## config.mk

```make
export PLATFORM = asap7
export DESIGN_NAME = trace_rule_loader
export DESIGN_NICKNAME = d
export VERILOG_FILES = /design/src/rtl/trace_loader_pkg.sv /design/src/rtl/trace_loader_bus_mux.sv /design/src/rtl/trace_rule_loader.sv
export SDC_FILE = /design/constraint.sdc
export NUM_CORES = 1
export LEC_CHECK = 0
export ABC_CLOCK_PERIOD_IN_PS = 410
export BUFFER_PORTS_ARGS = -buffer_cell BUFx4_ASAP7_75t_R
export CELL_PAD_IN_SITES_DETAIL_PLACEMENT = 2
export CELL_PAD_IN_SITES_GLOBAL_PLACEMENT = 2
export CORE_MARGIN = 1
export CORE_UTILIZATION = 39
export CORNER = BC
export DETAILED_ROUTE_END_ITERATION = 10
export GPL_TIMING_DRIVEN = 0
export PLACE_DENSITY = 0.95
export SLEW_MARGIN = 20
export SYNTH_ARGS = -nofsm -noshare
export SYNTH_HDL_FRONTEND = slang
export SYNTH_SLANG_ARGS = --single-unit
```

## constraint.sdc

```tcl
# times in ps, capacitances in fF
create_clock -name usb_clk -period 410 [get_ports usb_clk]
set_input_delay 61.5 -clock usb_clk [delete_from_list [all_inputs] [get_ports usb_clk]]
set_output_delay 61.5 -clock usb_clk [all_outputs]
set_load 1 [all_outputs]
```

## src/rtl/trace_loader_pkg.sv

```systemverilog
// Shared definitions for the trace rule loader: FSM states and the
// trace register map (offsets mirror defines_trace.v).
package trace_loader_pkg;

    typedef enum logic [2:0] {
        ST_IDLE,
        ST_PAT,
        ST_MSK,
        ST_EN_RD,
        ST_EN_WR,
        ST_TEN_RD,
        ST_TEN_WR,
        ST_DONE
    } state_t;

    localparam int DEF_BUFFER_SIZE = 64;
    localparam int NBYTES          = DEF_BUFFER_SIZE / 8;

    // Block select sitting just above the 5-bit register offset.
    localparam logic [1:0] TRACE_REG_SELECT = 2'b11;

    localparam logic [4:0] TRACE_NAME                = 5'h00;
    localparam logic [4:0] TRACE_PATTERN_ENABLE      = 5'h01;
    localparam logic [4:0] TRACE_PATTERN_TRIG_ENABLE = 5'h02;

    // Per-rule pattern register offsets; the map is split into two banks,
    // so the offset is looked up rather than computed as base+rule.
    function automatic logic [4:0] pattern_addr(input int rule);
        case (rule)
            0:       return 5'h04;
            1:       return 5'h05;
            2:       return 5'h06;
            3:       return 5'h07;
            4:       return 5'h10;
            5:       return 5'h11;
            6:       return 5'h12;
            7:       return 5'h13;
            default: return 5'h1F;
        endcase
    endfunction

    // Per-rule mask register offsets.
    function automatic logic [4:0] mask_addr(input int rule);
        case (rule)
            0:       return 5'h08;
            1:       return 5'h09;
            2:       return 5'h0A;
            3:       return 5'h0B;
            4:       return 5'h14;
            5:       return 5'h15;
            6:       return 5'h16;
            7:       return 5'h17;
            default: return 5'h1F;
        endcase
    endfunction

endpackage

```

## src/rtl/trace_loader_bus_mux.sv

```systemverilog
// Host/loader register bus mux. The host always wins, with zero latency;
// the loader only gets cycles the host leaves idle. Also flags host writes
// into trace register space while a load is running.
module trace_loader_bus_mux
    import trace_loader_pkg::*;
#(
    parameter int AW = 14,
    parameter int BW = 7
)(
    input  logic [AW-1:0] i_host_address,
    input  logic [BW-1:0] i_host_bytecnt,
    input  logic [7:0]    i_host_write_data,
    input  logic          i_host_read,
    input  logic          i_host_write,
    input  logic          i_host_addrvalid,
    input  logic          i_lo_act,
    input  logic [AW-1:0] i_lo_address,
    input  logic [BW-1:0] i_lo_bytecnt,
    input  logic [7:0]    i_lo_write_data,
    input  logic          i_lo_read,
    input  logic          i_lo_write,
    input  logic          i_busy,
    output logic [AW-1:0] o_reg_address,
    output logic [BW-1:0] o_reg_bytecnt,
    output logic [7:0]    o_write_data,
    output logic          o_reg_read,
    output logic          o_reg_write,
    output logic          o_reg_addrvalid,
    output logic          o_coll_hit
);

    logic w_lo_own;
    logic w_trace_hit;

    assign w_lo_own    = i_lo_act && !i_host_addrvalid;
    assign w_trace_hit = (i_host_address >> 5) == AW'(TRACE_REG_SELECT);
    assign o_coll_hit  = i_host_write && i_host_addrvalid && w_trace_hit && i_busy;

    // Select loader fields only when it owns the cycle, else pass the host through.
    always_comb begin
        o_reg_address   = i_host_address;
        o_reg_bytecnt   = i_host_bytecnt;
        o_write_data    = i_host_write_data;
        o_reg_read      = i_host_read;
        o_reg_write     = i_host_write;
        o_reg_addrvalid = i_host_addrvalid;
        if (w_lo_own) begin
            o_reg_address   = i_lo_address;
            o_reg_bytecnt   = i_lo_bytecnt;
            o_write_data    = i_lo_write_data;
            o_reg_read      = i_lo_read;
            o_reg_write     = i_lo_write;
            o_reg_addrvalid = 1'b1;
        end
    end

endmodule

```

## src/rtl/trace_rule_loader.sv

```systemverilog
// Programs one trace match rule (pattern, mask, enable bits) into the trace
// register block by stealing idle host bus cycles.
module trace_rule_loader
    import trace_loader_pkg::*;
#(
    parameter int pADDR_WIDTH   = 21,
    parameter int pBYTECNT_SIZE = 7,
    parameter int pBUFFER_SIZE  = 64,
    parameter int pMATCH_RULES  = 8
)(
    input  logic                                 usb_clk,
    input  logic                                 reset_n,
    input  logic [pADDR_WIDTH-pBYTECNT_SIZE-1:0] host_address,
    input  logic [pBYTECNT_SIZE-1:0]             host_bytecnt,
    input  logic [7:0]                           host_write_data,
    input  logic                                 host_read,
    input  logic                                 host_write,
    input  logic                                 host_addrvalid,
    output logic [pADDR_WIDTH-pBYTECNT_SIZE-1:0] reg_address,
    output logic [pBYTECNT_SIZE-1:0]             reg_bytecnt,
    output logic [7:0]                           write_data,
    output logic                                 reg_read,
    output logic                                 reg_write,
    output logic                                 reg_addrvalid,
    input  logic [7:0]                           read_data,
    input  logic                                 I_req_valid,
    output logic                                 O_req_ready,
    input  logic [$clog2(pMATCH_RULES)-1:0]      I_req_rule,
    input  logic [pBUFFER_SIZE-1:0]              I_req_pattern,
    input  logic [pBUFFER_SIZE-1:0]              I_req_mask,
    input  logic                                 I_req_enable,
    input  logic                                 I_req_trig_enable,
    output logic                                 O_busy,
    output logic                                 O_done,
    output logic                                 O_collision
);

    localparam int AW  = pADDR_WIDTH - pBYTECNT_SIZE;
    localparam int NB  = pBUFFER_SIZE / 8;
    localparam int RW  = $clog2(pMATCH_RULES);
    localparam int BCW = (NB > 1) ? $clog2(NB) : 1;
    localparam logic [BCW-1:0] BC_LAST = BCW'(NB - 1);

    state_t                   r_state, w_state_nxt;
    logic [BCW-1:0]           r_bc;
    logic [RW-1:0]            r_rule;
    logic [pBUFFER_SIZE-1:0]  r_pattern, r_mask;
    logic                     r_en, r_ten, r_collision;
    logic [7:0]               r_shadow, w_shadow_mod;

    logic                     w_accept, w_go, w_bc_last, w_coll_hit;
    logic                     w_lo_act, w_lo_read, w_lo_write;
    logic [4:0]               w_lo_off;
    logic [AW-1:0]            w_lo_addr;
    logic [pBYTECNT_SIZE-1:0] w_lo_bytecnt;
    logic [7:0]               w_lo_wdata;

    // Ready is gated by reset so it reads 0 while reset is held.
    assign O_req_ready = (r_state == ST_IDLE) && reset_n;
    assign O_busy      = (r_state != ST_IDLE);
    assign O_done      = (r_state == ST_DONE);
    assign O_collision = r_collision;
    assign w_accept    = I_req_valid && O_req_ready;
    assign w_go        = !host_addrvalid;
    assign w_bc_last   = (r_bc == BC_LAST);
    assign w_lo_addr   = AW'({TRACE_REG_SELECT, w_lo_off});

    // Next state and the loader's bus request for the current state.
    always_comb begin
        w_state_nxt  = r_state;
        w_lo_act     = 1'b0;
        w_lo_off     = '0;
        w_lo_bytecnt = '0;
        w_lo_wdata   = '0;
        w_lo_read    = 1'b0;
        w_lo_write   = 1'b0;
        w_shadow_mod = r_shadow;
        w_shadow_mod[r_rule] = (r_state == ST_TEN_WR) ? r_ten : r_en;
        case (r_state)
            ST_IDLE: if (w_accept) w_state_nxt = ST_PAT;
            ST_PAT: begin
                w_lo_act     = 1'b1;
                w_lo_off     = pattern_addr(int'(r_rule));
                w_lo_bytecnt = pBYTECNT_SIZE'(r_bc);
                w_lo_wdata   = r_pattern[{r_bc, 3'b000} +: 8];
                w_lo_write   = 1'b1;
                if (w_go && w_bc_last) w_state_nxt = ST_MSK;
            end
            ST_MSK: begin
                w_lo_act     = 1'b1;
                w_lo_off     = mask_addr(int'(r_rule));
                w_lo_bytecnt = pBYTECNT_SIZE'(r_bc);
                w_lo_wdata   = r_mask[{r_bc, 3'b000} +: 8];
                w_lo_write   = 1'b1;
                if (w_go && w_bc_last) w_state_nxt = ST_EN_RD;
            end
            ST_EN_RD: begin
                w_lo_act  = 1'b1;
                w_lo_off  = TRACE_PATTERN_ENABLE;
                w_lo_read = 1'b1;
                if (w_go) w_state_nxt = ST_EN_WR;
            end
            ST_EN_WR: begin
                // A host cycle here may have changed the register: re-read.
                w_lo_act    = 1'b1;
                w_lo_off    = TRACE_PATTERN_ENABLE;
                w_lo_wdata  = w_shadow_mod;
                w_lo_write  = 1'b1;
                w_state_nxt = w_go ? ST_TEN_RD : ST_EN_RD;
            end
            ST_TEN_RD: begin
                w_lo_act  = 1'b1;
                w_lo_off  = TRACE_PATTERN_TRIG_ENABLE;
                w_lo_read = 1'b1;
                if (w_go) w_state_nxt = ST_TEN_WR;
            end
            ST_TEN_WR: begin
                w_lo_act    = 1'b1;
                w_lo_off    = TRACE_PATTERN_TRIG_ENABLE;
                w_lo_wdata  = w_shadow_mod;
                w_lo_write  = 1'b1;
                w_state_nxt = w_go ? ST_DONE : ST_TEN_RD;
            end
            ST_DONE: w_state_nxt = ST_IDLE;
            default: w_state_nxt = ST_IDLE;
        endcase
    end

    // State register; reset aborts any load in progress.
    always_ff @(posedge usb_clk or negedge reset_n) begin
        if (!reset_n) r_state <= ST_IDLE;
        else          r_state <= w_state_nxt;
    end

    // Request capture, byte counter, RMW shadow and sticky collision flag.
    always_ff @(posedge usb_clk or negedge reset_n) begin
        if (!reset_n) begin
            r_bc        <= '0;
            r_rule      <= '0;
            r_pattern   <= '0;
            r_mask      <= '0;
            r_en        <= 1'b0;
            r_ten       <= 1'b0;
            r_shadow    <= '0;
            r_collision <= 1'b0;
        end else begin
            if (w_accept) begin
                r_rule      <= I_req_rule;
                r_pattern   <= I_req_pattern;
                r_mask      <= I_req_mask;
                r_en        <= I_req_enable;
                r_ten       <= I_req_trig_enable;
                r_bc        <= '0;
                r_collision <= 1'b0;
            end else if (w_coll_hit) begin
                r_collision <= 1'b1;
            end
            if ((r_state == ST_PAT || r_state == ST_MSK) && w_go)
                r_bc <= w_bc_last ? '0 : r_bc + BCW'(1);
            if ((r_state == ST_EN_RD || r_state == ST_TEN_RD) && w_go)
                r_shadow <= read_data;
        end
    end

    trace_loader_bus_mux #(
        .AW (AW),
        .BW (pBYTECNT_SIZE)
    ) u_mux (
        .i_host_address    (host_address),
        .i_host_bytecnt    (host_bytecnt),
        .i_host_write_data (host_write_data),
        .i_host_read       (host_read),
        .i_host_write      (host_write),
        .i_host_addrvalid  (host_addrvalid),
        .i_lo_act          (w_lo_act),
        .i_lo_address      (w_lo_addr),
        .i_lo_bytecnt      (w_lo_bytecnt),
        .i_lo_write_data   (w_lo_wdata),
        .i_lo_read         (w_lo_read),
        .i_lo_write        (w_lo_write),
        .i_busy            (O_busy),
        .o_reg_address     (reg_address),
        .o_reg_bytecnt     (reg_bytecnt),
        .o_write_data      (write_data),
        .o_reg_read        (reg_read),
        .o_reg_write       (reg_write),
        .o_reg_addrvalid   (reg_addrvalid),
        .o_coll_hit        (w_coll_hit)
    );

endmodule

```

# Word level (Yosys, flattened, before mapping)

Memory sizes are Yosys's and may differ from the RTL's.
Cells that the tools add are included.

Add/sub/neg operators: 1
Magnitude comparators: 2
Eq/ne operators: 14
Shifts and indexed selects: 2
Multiplexer cells: 29
Reduce and logical (&&, ||, !) cells: 25

Operators with widths:

| kind                | number |
|---|---|
| $shiftx 64x7->8     | 2 |
| $mux 3              | 10 |
| $pmux 3 s8          | 1 |
| $pmux 8 s3          | 1 |
| $pmux 5 s4          | 1 |
| $eq 3x3->1 const B  | 5 |
| $mux 14             | 1 |
| $logic_and 1x1->1   | 10 |
| $mux 1              | 10 |
| $ne 2x2->1 const B  | 5 |
| $reduce_or 2->1     | 5 |
| $eq 9x2->1 const B  | 1 |
| $bwmux 8            | 1 |
| $mux 8              | 1 |
| $mux 7              | 1 |
| $eq 3x2->1 const B  | 2 |
| $reduce_or 6->1     | 1 |
| $reduce_and 5->1    | 1 |
| $lt 3x4->1 const B  | 1 |
| $reduce_bool 2->1   | 2 |
| $reduce_or 4->1     | 1 |
| $add 3x1->3 const B | 1 |
| $demux 1 s3         | 1 |
| $eq 3x1->1 const B  | 1 |
| 6 further kinds     | 7 |

Register bits: 148
Memory bits (read-only): 72
Output and inout bits: 36
Word-level logic and storage cells: 84
Memories kept: 2

Memories:

| name            | depth | width | read ports | clocked after Yosys merged registers in | write ports | RTL line               | text |
|---|---|---|---|---|---|---|---|
| (no name shown) | 8     | 5     | 1          | 0                                       | 0           | trace_loader_pkg.sv:44 | `case (rule)` |
| (no name shown) | 8     | 4     | 1          | 0                                       | 0           | trace_loader_pkg.sv:29 | `case (rule)` |

# Logic depth before layout (Yosys ltp)

Gate-level depths: netlist of the first run.

Word-level depth: 7
Gate-level depth with buffers: 9
Depth with buffers taken out: 5

# By module

From an unflattened synthesis of the first run, not the netlist that was laid out.

Cells, all modules: 879
Area total of the unflattened synthesis: 123.711 sq um

By module, submodules not included:

| module               | instances | cells an instance | area an instance (sq um) | seq. area each (sq um) |
|---|---|---|---|---|
| trace_rule_loader    | 1         | 799               | 115.751                  | 56.104 |
| trace_loader_bus_mux | 1         | 80                | 7.961                    | 0.000 |

# Least setup slack after synthesis of the first run

Ideal clock, no wire load.

Path type: register to output
Start: register r_state[1]
End: output port reg_read
Data arrival time: 184.9 ps
Data required time: 348.5 ps
Setup slack: 163.6 ps
Stages on the path, launching flop included: 6
Path buffers: 2
Cells stage by stage: DFFASRHQNx1 > BUFx2 > XNOR2x2 > NOR2x1 > BUFx2 > AO21x1

Word-level cells in the longest chain between the ends: 5

RTL lines:

| what                                     | RTL line                   | text |
|---|---|---|
| from (decl)                              | trace_rule_loader.sv:44    | `state_t r_state, w_state_nxt;` |
| from (signal assigned)                   | trace_rule_loader.sv:132   | `else r_state <= w_state_nxt;` |
| $eq 3x3->1, or another cell as far along | trace_rule_loader.sv:79    | `case (r_state)` |
| $reduce_or 6->1 (no source line)         | -                          |  |
| $mux 1                                   | trace_rule_loader.sv:79    |  |
| $logic_and 1x1->1                        | trace_loader_bus_mux.sv:35 | `assign w_lo_own = i_lo_act && !i_host_addrvalid;` |
| $mux 1 *                                 | trace_loader_bus_mux.sv:47 | `if (w_lo_own) begin` |
| to (decl)                                | trace_rule_loader.sv:22    | `output logic reg_read,` |

Mark *: on every way between the ends. The rest lies on a longest branch, timed or not.

# Final worst setup path of the first run

Start: register r_bc[1]
End: output port write_data[7]

Word-level cells in the longest chain between the ends: 3

RTL lines:

| what                               | RTL line                                         | text |
|---|---|---|
| from (decl)                        | trace_rule_loader.sv:45                          | `logic [BCW-1:0] r_bc;` |
| from (signal assigned)             | trace_rule_loader.sv:159                         | `r_bc <= w_bc_last ? '0 : r_bc + BCW'(1);` |
| $shiftx 64x7->8 (on tied branches) | trace_rule_loader.sv:85, trace_rule_loader.sv:93 |  |
| $pmux 8 s3 *                       | trace_rule_loader.sv:79                          |  |
| $mux 8 *                           | trace_loader_bus_mux.sv:47                       |  |
| to (decl)                          | trace_rule_loader.sv:21                          | `output logic [7:0] write_data,` |

Marked as above.

==> impl_metrics.toml, run 1 <==
[run_status]
status = "finished clean"

[pwr]
p_leak_nw = 83.5
pwr-share-seq_pct = 33.6
comb_power_share_pct = 51.5
p_clk_share_pct = 14.9
power_density_nw_per_um2 = 21900
p_sw_w = 0.00127
switching_share_pct = 36.9
internal-power_w = 0.00218
p_total_w = 0.00345
peakVddDrop_v = 0.00571

[drt]
drcViolationCount = 0
drt-total-wl_um = 3840
avgViaCountPerCell = 7.25
wl_m2_um = 1310
post_drt_wl_per_cell_um = 2.84
drt_iter0_markers = 259
dr_wl_m4_um = 422
num_vias = 9806
postRouteAntennaNets = 0
first_pass_iters = 4
wl_m3_um = 1920

[final_layout]
syn_to_final_growth_pct = 30.8
drive_gt1_share_pct = 37.9
nets = 1388
fin_util_pct = 52.0
fin_area_um2 = 157
diodes = 0

[clock_network]
cts_hold_buf = 0
clk_pin_slew_ps = 13
clock_latency_ps = 64
numCtsBuffers = 17
post_cts_resized = 0
cts-root-buf = "BUFx4"
cts_tree = "done"
post-cts-setup-buffer-count = 0
clock_path_buffers = 2
cts.sinks = 148
htreeDepth = 4

[synthesis]
post-synth-top-count-cell = "AO21x1"
ys_seq_area_share_pct = 46.7
async_reset_ff_share_pct = 100
synth_top_area_share_pct = 46.7
synthTopCellsByCount = "AO21x1, DFFASRHQNx1, NOR2x1, AND2x2, INVx1"
yosys_warnings = 1
synth_area_leaders = "DFFASRHQNx1, AO21x1, NOR2x1"
post_synth.cell_area_avg_um2 = 0.144
ys_types = 36
ys_ff_latch = 148
yosys.area.top_type = "DFFASRHQNx1"
synthCells = 835
netlist_area_um2 = 120
synthFlopType = "DFFASRHQNx1"

[hold_path]
hp-class = "in -> async"

[place]
placed_cell_area_um2 = 152
gp_congestion = 0.573
port_buffers = 209
dp.final_hpwl_um = 2890

[floorplanning]
start_util_pct = 39.7
die_area_um2 = 382
rows = 64
fp.dieH_um = 19.6
ios = 212
core_region_area_um2 = 302
fp.dieW_um = 19.6

[sta]
fin_setup_tns_ps = 0
finalSetupViolations = 0
fin_crit_sh_pct = 90.9
hold_slack_ps = 9.35
min_period_ps = 373
hold_viol = 0
tightest_slew_ps = 92.4
slew_headroom_pct = 71.1
fmax_mhz = 2680
maxSlewViolCount = 0
rsz0062_at_grt = "no"
clock_skew_ps = 3.06

[global_route]
grt_max_degree = 65
grt_pass1_vias = 9632
grt_use_total_pct = 12.2
grt_pass1_wl_um = 5700
grt_remaining_overflow = 0

[critical_path]
worstSetupPathType = "reg -> out"
cp_data_required_time_ps = 349
arrival_ps = 311
crit_fanout = 10
worstSetupStartpointType = "flop"
cp-end-kind = "output port"

[job]
cap_violations = 0
## metrics by stage
step                      instances  setup WS (ps)
final                          1352           37.3
after floorplan                 982            164
after global routing           1352           33.6
after detailed placement       1321            104
after global placement         1319           57.8
after CTS                      1352           41.5
## placed cells by master (no fill, tap or decap), drive strengths merged, types with 2 or more instances in the layout
cell type    n
AND4         3
NAND2       43
OR3         27
DFFASRHQN  148
AO32         5
TIEHI      148
AOI21        3
AND3        38
AO33         7
AOI22       17
OR2         11
AO22         2
AO21       186
OA21         5
NOR2       112
AND2        52
BUF        294
OA31         8
AOI211       2
INV         61
XNOR2        4
MAJ          2
OR5          2
OA211       39
## power by group through the flow
| stage | sequential [W] | clock [W] | combinational, W |
|---|---|---|---|
| after detailed placement | 0.00117 | 0 | 0.00175 |
| after floorplan | 0.00113 | 0 | 0.00139 |
| after global routing | 0.00118 | 0.000533 | 0.00183 |
| after CTS | 0.00116 | 0.000515 | 0.00177 |
| after global placement | 0.00116 | 0 | 0.00172 |
| final | 0.00116 | 0.000514 | 0.00177 |
## flip-flops by register name, summed over array words and instances, names as in the netlist
name,cells
r_state,3
r_bc,3
r_en,1
r_rule,3
r_ten,1
r_mask,64
r_pattern,64
O_collision,1
r_shadow,8
## path summary, 6_finish.rpt
path	start	to	slack, ps	depth (start not counted)
setup / recovery	r_bc[1]	write_data[7]	37	7
hold / removal	reset_n	r_mask[35]	9	1
setup reg to reg	r_state[1]	r_shadow[2]	179	5
hold reg to reg	O_collision	O_collision	40	1
max in group asynchronous	reset_n	r_shadow[5]	292	3
min in group usb_clk	I_req_mask[3]	r_mask[3]	13	2
## final cells by class
cell class	count	area, µm²
buffer	62	6.15
clock buffer	21	3.92
clock inverter	10	0.904
fill	2009	145
inverter	51	2.23
multi-input combinational	573	55.6
sequential	148	56.1
tap	128	3.73
tie	148	6.47
timing repair buffer	211	22.0
## routing by layer
metal  track usage (%)  vias to the layer above  share of wire [%]
M1                   -                     3468                  -
M2                26.7                     5438                 34
M3                25.4                      737                 50
M4                3.23                      161                 11
M5                3.92                        2                4.7
M6                   0                        0                  0
M7                   0                        -                  0
## worst max-delay path, stage by stage (launching register included)
cell,delay [ps]
DFFASRHQNx1,52
INVx1,32
BUFx2,33
AND2x2,32
AOI22x1,17
AO33x2,37
OA31x2,18
BUFx4,18
## cells by family (layout without fill, tap and decap cells)
logic type	count (synthesis)	after routing	share of synthesized area [%]
compound gates	277	277	24.2
xor+xnor	4	4	0.534
fa+ha+maj	2	2	0.218
buf+inv	113	355	6.98
flops	148	148	46.7
other cells	1	148	0.0364
simple gates	290	290	21.4
No activity file was read; power rests on OpenSTA's default activity.
==> inputs of run 2 (changes only) <==
--- a/config.mk
+++ b/config.mk
@@ -14,7 +14,7 @@
 export CORNER = BC
 export DETAILED_ROUTE_END_ITERATION = 10
 export GPL_TIMING_DRIVEN = 0
-export PLACE_DENSITY = 0.95
+export PLACE_DENSITY_LB_ADDON = 0.3
 export SLEW_MARGIN = 20
 export SYNTH_ARGS = -nofsm -noshare
 export SYNTH_HDL_FRONTEND = slang
==> impl_metrics.toml, run 2 (synthesis results as in run 1) <==
[run_status]
status = "finished clean"

[floorplanning]
ios = 212
fp.dieH_um = 19.6
rows = 64
die_area_um2 = 382
core_region_area_um2 = 302
start_util_pct = 39.7
fp.dieW_um = 19.6

[global_route]
grt_remaining_overflow = 0
grt_pass1_wl_um = 5570
grt_max_degree = 65
grt_use_total_pct = 11.8
grt_pass1_vias = 9558

[final_layout]
top_regs = "r_mask: 64 flops, r_pattern: 64 flops, r_shadow: 8 flops"
fin_cells = 1353
syn_to_final_growth_pct = 31.8
layout_commonest_cell = "BUFx4"
drive_gt1_share_pct = 38.0
nets = 1388
diodes = 0
layout_common_cells = "BUFx4, AO21x1, DFFASRHQNx1, TIEHIx1, NOR2x1"

[sta]
hold_viol = 0
fin_setup_tns_ps = 0
fmax_mhz = 2720
tightest_slew_ps = 125
rsz0062_at_grt = "no"
clock_skew_ps = 3.13
min_period_ps = 367
maxSlewViolCount = 0
fin_crit_sh_pct = 89.6
finalSetupViolations = 0
slew_headroom_pct = 61.0

[clock_network]
htreeDepth = 4
cts_hold_buf = 0
clock_latency_ps = 63
cts-root-buf = "BUFx4"
clk_pin_slew_ps = 13
clock_path_buffers = 2
numCtsBuffers = 17
post_cts_resized = 0
post-cts-setup-buffer-count = 0
cts.sinks = 148
cts_tree = "done"

[place]
port_buffers = 209
dp.final_hpwl_um = 2830
post-place-cells = 1321
gp_congestion = 0.567

[critical_path]
crit_fanout = 10
worstSetupPathType = "reg -> out"
path_cells = "INVx1 > BUFx2 > AND2x2 > AOI22x1 > AO33x2 > OA31x2 > BUFx4"
worst_path_max_delay_cell = "DFFASRHQNx1"
r2r-end = "r_shadow[2]"
reg2reg_slack_ps = 179
worst-path-buf-inv = 3
reg2reg_from = "r_state[1]"
critPathMaxStageDelay_ps = 51
arrival_ps = 306
worstSetupStartpointType = "flop"
reg2reg_depth = 5
cp-end-kind = "output port"
cp_data_required_time_ps = 349
cp.depth = 7
cp_top_family = "buffers and inverters"

[drt]
first_pass_iters = 4
num_vias = 9678
drt_iter0_markers = 267
wl_m2_um = 1380
post_drt_wl_per_cell_um = 2.73
postRouteAntennaNets = 0
avgViaCountPerCell = 7.15
drt-total-wl_um = 3690
wl_m3_um = 1860
dr_wl_m4_um = 303
drcViolationCount = 0

[pwr]
power_density_nw_per_um2 = 21800
p_leak_nw = 83.9
peakVddDrop_v = 0.00552

[hold_path]
hp-class = "in -> async"

[job]
cap_violations = 0
run 2: final cells by class:
type | instances | area [µm²]
buffer | 62 | 6.15
clock buffer | 19 | 3.83
clock inverter | 13 | 2.19
fill | 2053 | 144
inverter | 51 | 2.23
multi-input combinational | 573 | 55.6
sequential | 148 | 56.1
tap | 128 | 3.73
tie | 148 | 6.47
timing repair buffer | 211 | 22.0
run 2: where the power goes:
group	switching, W	internal (W)
clock network	0.000253	0.000288
logic	0.000801	0.000953
registers	0.000216	0.000942
total	0.00127	0.00218
run 2: worst max-delay path by stage:
| stage | startpoint | end | slack (ps) |
|---|---|---|---|
| after floorplan | r_state[1] | reg_read | 164 |
| after global placement | reset_n | r_pattern[2] | 61 |
| after detailed placement | reset_n | r_mask[54] | 112 |
| after CTS | r_bc[1] | write_data[4] | 46 |
| after global routing | r_bc[1] | write_data[3] | 37 |
| final | r_bc[1] | write_data[0] | 43 |
run 2: metrics by stage:
stage | util, % | power [W] | hold WS [ps] | cell area, µm² | setup slack [ps]
final | 52.4 | 0.00345 | 6.14 | 158 | 42.6
after global routing | 52.4 | 0.00356 | 4.90 | 158 | 37.1
after CTS | 52.4 | 0.00346 | 7.76 | 158 | 46.1
after detailed placement | 50.4 | 0.00291 | 40.5 | 152 | 112
after global placement | 50.2 | 0.00289 | 39.5 | 152 | 60.7
after floorplan | - | 0.00252 | 38.1 | 127 | 164
run 2: layer usage:
metal / vias to the layer above / part of all wire [%] / global-route usage (%)
M1: 3469 / - / -
M2: 5489 / 37 / 26.2
M3: 585 / 50 / 24.7
M4: 135 / 8.2 / 3.19
M5: 0 / 4.2 / 3.37
M6: 0 / 0 / 0
M7: - / 0 / 0
==> inputs of run 3 (changes only) <==
--- a/config.mk
+++ b/config.mk
@@ -5,6 +5,7 @@
 export SDC_FILE = /design/constraint.sdc
 export NUM_CORES = 1
 export LEC_CHECK = 0
+export ABC_AREA = 1
 export ABC_CLOCK_PERIOD_IN_PS = 410
 export BUFFER_PORTS_ARGS = -buffer_cell BUFx4_ASAP7_75t_R
 export CELL_PAD_IN_SITES_DETAIL_PLACEMENT = 2
==> impl_metrics.toml, run 3 <==
[run_status]
status = "finished clean"

[clock_network]
numCtsBuffers = 17
clock_path_buffers = 2
clk_pin_slew_ps = 13
post-cts-setup-buffer-count = 0
post_cts_resized = 0
htreeDepth = 4
cts.sinks = 148
clock_latency_ps = 65
cts_tree = "done"
cts-root-buf = "BUFx4"
cts_hold_buf = 0

[synthesis]
synthCells = 939
synthTopCellsByCount = "NOR2x1, AO21x1, DFFASRHQNx1, INVx1, AOI21x1"
yosys_warnings = 1
ys_types = 29
synth_top_area_share_pct = 43.9
synthFlopType = "DFFASRHQNx1"
ys_ff_latch = 148
netlist_area_um2 = 128
post_synth.cell_area_avg_um2 = 0.136
ys_seq_area_share_pct = 43.9
synth_area_leaders = "DFFASRHQNx1, NOR2x1, AO21x1"
post-synth-top-count-cell = "NOR2x1"
async_reset_ff_share_pct = 100
yosys.area.top_type = "DFFASRHQNx1"

[sta]
fin_setup_tns_ps = 0
maxSlewViolCount = 0
fin_crit_sh_pct = 87.0
min_period_ps = 357
clock_skew_ps = 4.49
hold_viol = 0
finalSetupViolations = 0
fmax_mhz = 2800
slew_headroom_pct = 66.0
worst_slack_ps = 53.1
tightest_slew_ps = 109
rsz0062_at_grt = "no"

[critical_path]
path_cells = "INVx2 > NOR2x2 > NAND3x1 > AOI21x1 > OAI21x1 > NOR2x1 > AOI21x1 > BUFx4"
crit_top_cell = "AOI21x1"
crit_fanout = 9
worstSetupStartpointType = "flop"
arrival_ps = 295
critPathMaxStageDelay_ps = 61
cp_data_required_time_ps = 349
worstSetupPathType = "reg -> out"
cp-end-kind = "output port"
worst_path_max_delay_cell = "DFFASRHQNx1"

[final_layout]
layout_common_cells = "BUFx4, NOR2x1, AO21x1, DFFASRHQNx1, TIEHIx1"
diodes = 0
multi_input_area_um2 = 61.5
fillers = 2232
syn_to_final_growth_pct = 29.9
seq_area_um2 = 56.1
top_regs = "r_mask: 64 flops, r_pattern: 64 flops, r_shadow: 8 flops"
drive_gt1_share_pct = 27.0
nets = 1494
fin_util_pct = 51.6
layout_commonest_cell = "BUFx4"

[floorplanning]
die_area_um2 = 404
rows = 66
ios = 212
fp.dieH_um = 20.1
start_util_pct = 39.7
fp.dieW_um = 20.1
core_region_area_um2 = 321

[global_route]
grt_max_degree = 54
grt_remaining_overflow = 0
grt_use_total_pct = 11.9
grt_pass1_vias = 9991
grt_pass1_wl_um = 5850

[drt]
drt_iter0_markers = 249
postRouteAntennaNets = 0
drcViolationCount = 0
num_vias = 9941
post_drt_wl_per_cell_um = 2.67
drt-total-wl_um = 3900
first_pass_iters = 5
avgViaCountPerCell = 6.79

[place]
port_buffers = 210
place_ws_ps = 121
dp.final_hpwl_um = 3080
gp_congestion = 0.555

[hold_path]
hp-class = "in -> async"

[pwr]
power_density_nw_per_um2 = 21800
peakVddDrop_v = 0.00671
p_leak_nw = 83.8

[job]
cap_violations = 0
[run 3: changes by cell type after synthesis, moves of 9 or more]
cell and delta:
BUFx2 -9, NOR2x1 +86, INVx1 +40, OR3x1 -25, OA211x2 -39, AND2x2 -30
BUFx6f +9, AOI22x1 -13, AND3x1 -22, OAI21x1 +72, AOI21x1 +75, AO21x2 -30
[run 3: worst paths after layout]
path,from,end,slack [ps],cells past startpoint
worst max register to register,r_state[0],r_bc[1],188,6
worst min-delay path,reset_n,r_pattern[50],6,1
worst min register to register,O_collision,O_collision,38,1
min in group usb_clk,I_req_pattern[4],r_pattern[4],14,2
worst max-delay path,r_state[0],write_data[3],53,8
max in group asynchronous,reset_n,r_state[2],315,3
[run 3: routing by layer]
| metal | wire, µm | up-vias | global-route usage (%) |
|---|---|---|---|
| M7 | 0 | - | 0 |
| M6 | 0 | 0 | 0 |
| M5 | 135 | 0 | 3.35 |
| M4 | 356 | 110 | 3.65 |
| M3 | 1940 | 567 | 24.4 |
| M2 | 1480 | 5619 | 26.6 |
| M1 | - | 3645 | - |
[run 3: metrics by stage]
stage | total power [W] | hold WS (ps) | cells | area [µm²]
global placement | 0.00301 | 37.9 | 1428 | 159
global route | 0.00373 | 1.89 | 1463 | 166
detailed placement | 0.00304 | 38.2 | 1431 | 160
CTS | 0.00362 | 2.44 | 1463 | 166
finish | 0.00361 | 6.22 | 1463 | 166
floorplan | 0.00264 | 36.9 | 1086 | 134
[run 3: kinds of logic (layout without fill, tap and decap cells)]
| family | after synthesis | in the layout | share of synthesized area [%] |
|---|---|---|---|
| AOI/OAI and AO/OA | 322 | 322 | 26.2 |
| and+or+nand+nor | 307 | 307 | 21.6 |
| DFF | 148 | 148 | 43.9 |
| buffers and inverters | 158 | 403 | 7.90 |
| other | 1 | 148 | 0.0342 |
| xor gates and xnor gates | 3 | 3 | 0.377 |
[run 3: area by class of cell]
cell class	count	share of cell area, %
plain buffers	61	3.45
clock buffers	24	2.91
clock inverters	8	0.431
inverters	97	2.63
multi-input cells	632	37.1
flip-flops and latches	148	33.8
well taps	132	2.32
tie cells	148	3.90
repair buffers	213	13.5
[run 3: report_power, final]
group / total (W) / switching [W] / internal, W
logic: 0.00185 / 0.00102 / 0.000834
clock network: 0.000570 / 0.000230 / 0.000340
registers: 0.00119 / 0.000242 / 0.000943
total: 0.00361 / 0.00149 / 0.00212
[run 3: worst max-delay path, delay by kind of cell (launching register included)]
kind	cells	cell delay, ps
simple gates	3	83
flops	1	61
buf+inv	2	42
compound gates	3	41
